### config.mk
export PLATFORM = asap7
export DESIGN_NAME = prog_fetch_ctrl
export DESIGN_NICKNAME = d
export VERILOG_FILES = /design/src/rtl/prog_fetch_ctrl.sv
export SDC_FILE = /design/constraint.sdc
export NUM_CORES = 1
export LEC_CHECK = 0
export BUFFER_PORTS_ARGS = -buffer_cell BUFx2_ASAP7_75t_R
export CAP_MARGIN = 20
export CORE_MARGIN = 0.75
export CORE_UTILIZATION = 52
export CORNER = WC
export CTS_CLUSTER_DIAMETER = 25
export CTS_CLUSTER_SIZE = 30
export DETAILED_ROUTE_END_ITERATION = 10
export PLACE_DENSITY = 0.85
export SLEW_MARGIN = 20
export SYNTH_ARGS = -nofsm -noshare
export SYNTH_HDL_FRONTEND = slang
export SYNTH_SLANG_ARGS = --single-unit
### constraint.sdc
# times in ps, capacitances in fF
create_clock -name clk -period 415 [get_ports clk]
set_input_delay 41.5 -clock clk [delete_from_list [all_inputs] [get_ports clk]]
set_output_delay 41.5 -clock clk [all_outputs]
set_load 0.5 [all_outputs]
### src/rtl/prog_fetch_ctrl.sv
// Instruction-fetch sequencer for the Nibbler program ROM.
// This module owns the 12-bit program counter and drives the ROM address with it.
// It assembles 1-byte and 2-byte instructions and hands each one to execute
// through a valid/ready handshake.
// Optional build macro PROG_FETCH_STEP_EN adds a `step` input.
// With it, every FETCH waits for a step pulse. The operand byte of a long
// instruction is still fetched without a second pulse.
//
// state         | meaning
// --------------+-----------------------------------------------------------
// FETCH         | latch opcode byte at pc, classify short/long, pc+1
// FETCH_OPERAND | latch second byte at pc, pc+1
// EXECUTE       | instruction presented; wait for exec_ready, apply jump/halt
// HALTED        | fetching stopped, pc frozen; only reset_n leaves this state

module prog_fetch_ctrl #(
    parameter logic [11:0] RESET_VECTOR = 12'h000,
    parameter logic [15:0] LONG_OP_MAP  = 16'h040F
) (
    input  logic        clk,
    input  logic        reset_n,
`ifdef PROG_FETCH_STEP_EN
    input  logic        step,
`endif
    output logic [11:0] rom_addr,
    input  logic [7:0]  rom_data,
    output logic [7:0]  instr,
    output logic [7:0]  operand,
    output logic        instr_long,
    output logic        instr_valid,
    input  logic        exec_ready,
    input  logic        jump_en,
    input  logic [11:0] jump_addr,
    input  logic        halt,
    output logic        halted,
    output logic [11:0] pc_out
);

    typedef enum logic [1:0] {
        FETCH         = 2'd0,
        FETCH_OPERAND = 2'd1,
        EXECUTE       = 2'd2,
        HALTED        = 2'd3
    } state_t;

    state_t      state;
    logic [11:0] pc;
    logic        fetch_go;
    logic        op_is_long;
    logic        accept;

`ifdef PROG_FETCH_STEP_EN
    assign fetch_go = step;
`else
    assign fetch_go = 1'b1;
`endif

    // The ROM is combinational, so the byte at pc is valid in the same cycle.
    assign rom_addr   = pc;
    assign pc_out     = pc;
    assign op_is_long = LONG_OP_MAP[rom_data[7:4]];
    assign accept     = (state == EXECUTE) && exec_ready;

    // Fetch/execute sequencer; every output it drives is registered.
    always_ff @(posedge clk or negedge reset_n) begin
        if (!reset_n) begin
            state       <= FETCH;
            pc          <= RESET_VECTOR;
            instr       <= 8'h00;
            operand     <= 8'h00;
            instr_long  <= 1'b0;
            instr_valid <= 1'b0;
            halted      <= 1'b0;
        end else begin
            case (state)
                FETCH: begin
                    if (fetch_go) begin
                        instr      <= rom_data;
                        instr_long <= op_is_long;
                        pc         <= pc + 12'd1;
                        if (op_is_long) begin
                            state <= FETCH_OPERAND;
                        end else begin
                            state       <= EXECUTE;
                            instr_valid <= 1'b1;
                        end
                    end
                end
                FETCH_OPERAND: begin
                    operand     <= rom_data;
                    pc          <= pc + 12'd1;
                    state       <= EXECUTE;
                    instr_valid <= 1'b1;
                end
                EXECUTE: begin
                    // jump_en and halt only count on the cycle that accepts.
                    if (accept) begin
                        instr_valid <= 1'b0;
                        if (jump_en) begin
                            pc <= jump_addr;
                        end
                        if (halt) begin
                            state  <= HALTED;
                            halted <= 1'b1;
                        end else begin
                            state <= FETCH;
                        end
                    end
                end
                HALTED: begin
                    instr_valid <= 1'b0;
                    halted      <= 1'b1;
                end
                default: begin
                    state <= FETCH;
                end
            endcase
        end
    end

endmodule

-- Yosys cells after proc, flatten, opt, wreduce, memory -nomap -nowiden
Memories as Yosys holds them, arrays and structs flattened.
Cells that the tools add are included.
- output and inout port bits: 43
- bits in read-only memories: 16
- latch bits: 0
- word-level logic and storage cells: 41
- memories kept: 1
- flip-flop bits (word level): 33
- input port bits: 25
- bits in writable memories: 0
- reductions and logical operators: 10
- equality and inequality tests: 7
- shift-type cells: 0
- add/subtract/negate cells: 1
- bitwise gates (word level): 0
- divide/modulo/power cells: 0
- muxes and demuxes: 14
- $lt $le $gt $ge: 1
- multipliers: 0
- memories (memory ; words ; bits a word ; rd ports ; clocked after memory_dff ; write ports ; RTL line ; source):
    (no name shown) ; 16 ; 1 ; 1 ; 0 ; 0 ; 61 ; assign op_is_long = LONG_OP_MAP[rom_data[7:4]];
- operators by type and width (kind ; count):
    12-bit 2-to-1 mux ; 2
    12-bit case mux with 2 select lines ; 1
    12-bit by 1-bit adder with 12-bit output (second input constant) ; 1
    2-bit != test (second input constant) ; 4
    2-bit 2-to-1 mux ; 3
    2-bit case mux with 3 select lines ; 1
    3-bit AND reduction ; 2
    4-bit by 5-bit less-than comparator with 1-bit output (second input constant) ; 1
    1-bit 2-to-1 mux ; 5
    2-bit equality test (second input constant) ; 2
    1-bit case mux with 4 select lines ; 1
    2-bit AND reduction ; 2
    2-bit nonzero test ; 2
    3-bit nonzero test ; 1
    2-bit by 1-bit equality test with 1-bit output (second input constant) ; 1
    2-bit zero test ; 1
    1-bit case mux with 2 select lines ; 1
    2-bit OR reduction ; 1
    1-bit logical AND ; 1

-- Logic depth before layout (Yosys ltp)
- depth after elaboration: 4
- gate-level depth with buffers: 6
- mapped depth without buffers: 4

-- Least setup slack after synthesis
Ideal clock, no wire load.
- kind: register to register
- start point: register pc[1] (netlist: pc_out[1])
- end point: register pc[6] (netlist: pc_out[6])
- setup slack: 42.9 ps
- data required time: 382.6 ps
- cell stages (with the launch flop): 6
- period minus slack after synthesis: 372.1 ps
- buffers on the path: 1
- setup time: 32.4 ps
- arrival time: 339.7 ps
- cell sequence: DFFASRHQNx1 > OR5x1 > OA211x2 > AOI21x1 > OA211x2 > BUFx6f
- word-level cells in the longest chain between the ends: 2
- ends and longest elaborated chain (element ; RTL line ; source):
    start: declaration ; 47 ; logic [11:0] pc;
    start signal: assignment ; 80 ; pc <= pc + 12'd1;
    start signal: assignment ; 91 ; pc <= pc + 12'd1;
    start signal: assignment ; 100 ; pc <= jump_addr;
    12-bit by 1-bit adder with 12-bit output ; 80, 91 ;
    12-bit case mux with 2 select lines ; 75 ; case (state)
Every way passes these cells.
A chain may end at the register's enable or synchronous reset.

-- Worst setup path in the final report
- start point: register pc[4] (netlist: pc_out[4])
- end point: register pc[7] (netlist: pc_out[7])
Same word-level chain as after synthesis.

==> impl_metrics.toml <==
[detailed_routing]
vias = 2110
first_pass_iters = 2
postRouteAntennaNets = 0
drc = 0
wire_per_inst_um = 1.455
drt-initial-drc-count = 16
wl_um = 521
viasPerCell = 5.894

[critical_path]
worst-endpoint-arrival_ps = 426
startpoint = "pc_out[4]"
end_kind = "register"
required_ps = 461
rr_worst_depth = 4
path_max_fanout = 5
critPathLaunchType = "register"
r2r-start = "pc_out[4]"
worst-setup-path-type = "register to register"
r2r_end = "pc_out[7]"
r2r_slack_ps = 35

[timing]
worst_slack_ps = 35.16
finalMaxSlewViolations = 0
relSlewSlack_pct = 31.77
setup_viol = 0
fin_skew_ps = 7.776
fin_tns_setup_ps = 0
period_share_pct = 91.53
grt_setup_unrepaired = "no"
finalHoldViolCount = 0
max_slew.worst_pin.slew_ps = 218.3
max_freq_ghz = 2.633
fin_crit_ps = 379.8

[die]
num_io_pins = 68
dieArea_um2 = 74.98
core-area_um2 = 50.04
initial_utilization_pct = 53.26
fp-row-count = 26
die_y_um = 8.659
die_w_um = 8.659

[synth]
ys_seq_elements = 33
synthTopCellsByCount = "39 x INVx1, 33 x DFFASRHQNx1, 23 x AO21x1"
synthCells = 199
synthDistinctLibCells = 31
synth_area_leaders = "DFFASRHQNx1 47%, AO21x1 7.5%, INVx1 6.4%, BUFx2 4.6%, OR3x1 4.6%"
synth.most_common_cell = "INVx1"
yosysTopAreaCell = "DFFASRHQNx1"
synth-async-reset-ratio_pct = 100.0
synth_top_area_share_pct = 46.94
syn_area_per_cell_um2 = 0.1339
synth_area_um2 = 26.65
synth-seq-area-share_pct = 46.94
ys_warn_count = 1
synthFlopType = "DFFASRHQNx1"

[final_layout]
multi_input_area_um2 = 10.63
syn2layout_area_growth_pct = 32.11
fin_nets = 330
drive_gt1_share_pct = 39.22
n_antenna_cell = 0
register_area_um2 = 12.51
fillCellCount = 272

[clocking]
cts_setup_buffers = 0
root_buffer = "BUFx2"
cts.sinks = 33
cts_tree = "done"
post_cts_resized = 0
h-tree-depth = 2
cts.reportedPaths.clkPinSlew_ps = 51
clock_latency_ps = 77
clock_path_buffers = 2
cts_buffers = 5

[global_routing]
grt_usage_pct = 9.034
grt_pass1_wl_um = 872
grt_pass1_vias = 2013
grt_max_degree = 34
grt-ovfl-total = 0

[power_and_ir_drop]
power_uw = 336.4
ir_worst_vdd_v = 0.002309
power_density_nw_per_um2 = 9554
leakage_nw = 342.4

[worst_hold_path]
hp-class = "primary input to register"
worstHoldStart = "jump_addr[4]"
hold_end = "pc_out[4]"
hold_path_depth = 4

[run_status]
outcome = "finished clean"

[place]
dp_slack_ps = 43.83
gp_congestion = 0.5149
numPortBuffers = 67
dp_hpwl_um = 398.8

[run]
max_cap_viol_count = 0
==> per-layer routing <==
layer  track usage [%]  vias up  part of all wire [%]  wire length, um
M2               18.88     1076                    34              177
M1                   -      816                     -                -
M5               3.207        0                   4.6               24
M3               18.28      165                    50              263
M4               3.706       53                    11               56
M6                   0        0                     0                0
M7                   0        -                     0                0
==> placed cells by master, fill, tap and decap left out <==
master,synthesis,final
NAND3x1,1,1
OAI21x1,1,1
OA222x2,2,2
INVx4,0,1
OR5x1,1,1
OA211x2,6,6
NAND2x1,7,7
OR4x1,1,1
BUFx2,17,92
AO21x1,23,23
BUFx10,0,2
AND4x1,1,1
AND3x1,11,11
AND2x2,4,4
AO222x2,1,1
BUFx6f,2,1
NOR2x1,9,9
AOI22x1,1,1
INVx2,1,1
AO22x1,2,2
OR2x2,1,1
DFFASRHQNx1,33,33
OA21x2,4,4
XNOR2x2,4,4
TIEHIx1,1,33
OAI22x1,1,1
INVx1,39,39
AOI21x1,4,4
OR3x1,14,14
OR4x2,1,1
AO32x1,2,2
XNOR2x1,2,2
==> worst max-delay path: stages (launching register included) <==
cell	delay, ps
DFFASRHQNx1	124
OR5x1	97
OR3x1	54
AO32x1	53
AOI21x1	19
==> layout make-up <==
cell class / count / area share (%)
clock inverter: 1 / 0.2484
timing repair buffer: 88 / 18.43
sequential: 33 / 35.53
clock buffer: 7 / 2.195
inverter: 40 / 5.010
tie: 33 / 4.099
multi-input combinational: 104 / 30.19
tap: 52 / 4.306
==> state kept, by name (all words and copies together) (netlist names) <==
| signal | count |
|---|---|
| operand | 8 |
| state | 2 |
| instr | 8 |
| halted | 1 |
| instr_valid | 1 |
| instr_long | 1 |
| pc_out | 12 |
==> metrics by stage <==
step / utilization [%] / instance area [um^2] / cells / hold slack [ps]
5_1_grt: 70.37 / 35.21 / 358 / 5.742
3_3_place_gp: 66.61 / 33.33 / 336 / 78.72
6_report: 70.37 / 35.21 / 358 / 10.50
3_5_place_dp: 66.61 / 33.33 / 336 / 80.35
4_1_cts: 70.37 / 35.21 / 358 / 9.822
2_1_floorplan: - / 28.05 / 231 / 13.25
==> power breakdown <==
part	internal, mW	total, mW	switching [mW]
Combinational	0.0901	0.154	0.0642
Clock	0.0264	0.0517	0.0253
Sequential	0.109	0.130	0.0211
Total	0.226	0.336	0.111
==> cells by family after synthesis <==
kind of cell	count (synthesis)	share of synthesized area, %
and+or+nand+nor	51	17.34
AOI/OAI and AO/OA	47	18.82
buffers and inverters	61	13.02
DFF	33	46.94
xor gates and xnor gates	6	3.720
other	1	0.1641
==> worst max path at each step <==
stage / end / slack, ps / cells after the start
2_1_floorplan: pc_out[6] / 43 / 5
5_1_grt: pc_out[7] / 23 / 4
3_3_place_gp: pc_out[7] / 52 / 4
3_5_place_dp: pc_out[7] / 44 / 4
6_report: pc_out[7] / 35 / 4
4_1_cts: pc_out[7] / 35 / 4
==> timing repair <==
item                                    4_1_cts  5_1_grt
endpoints found under the setup margin        0        0
hold buffers                                 14        0
endpoints found under the hold margin        14        0
Note: power is estimated with default switching activity, not from simulation.
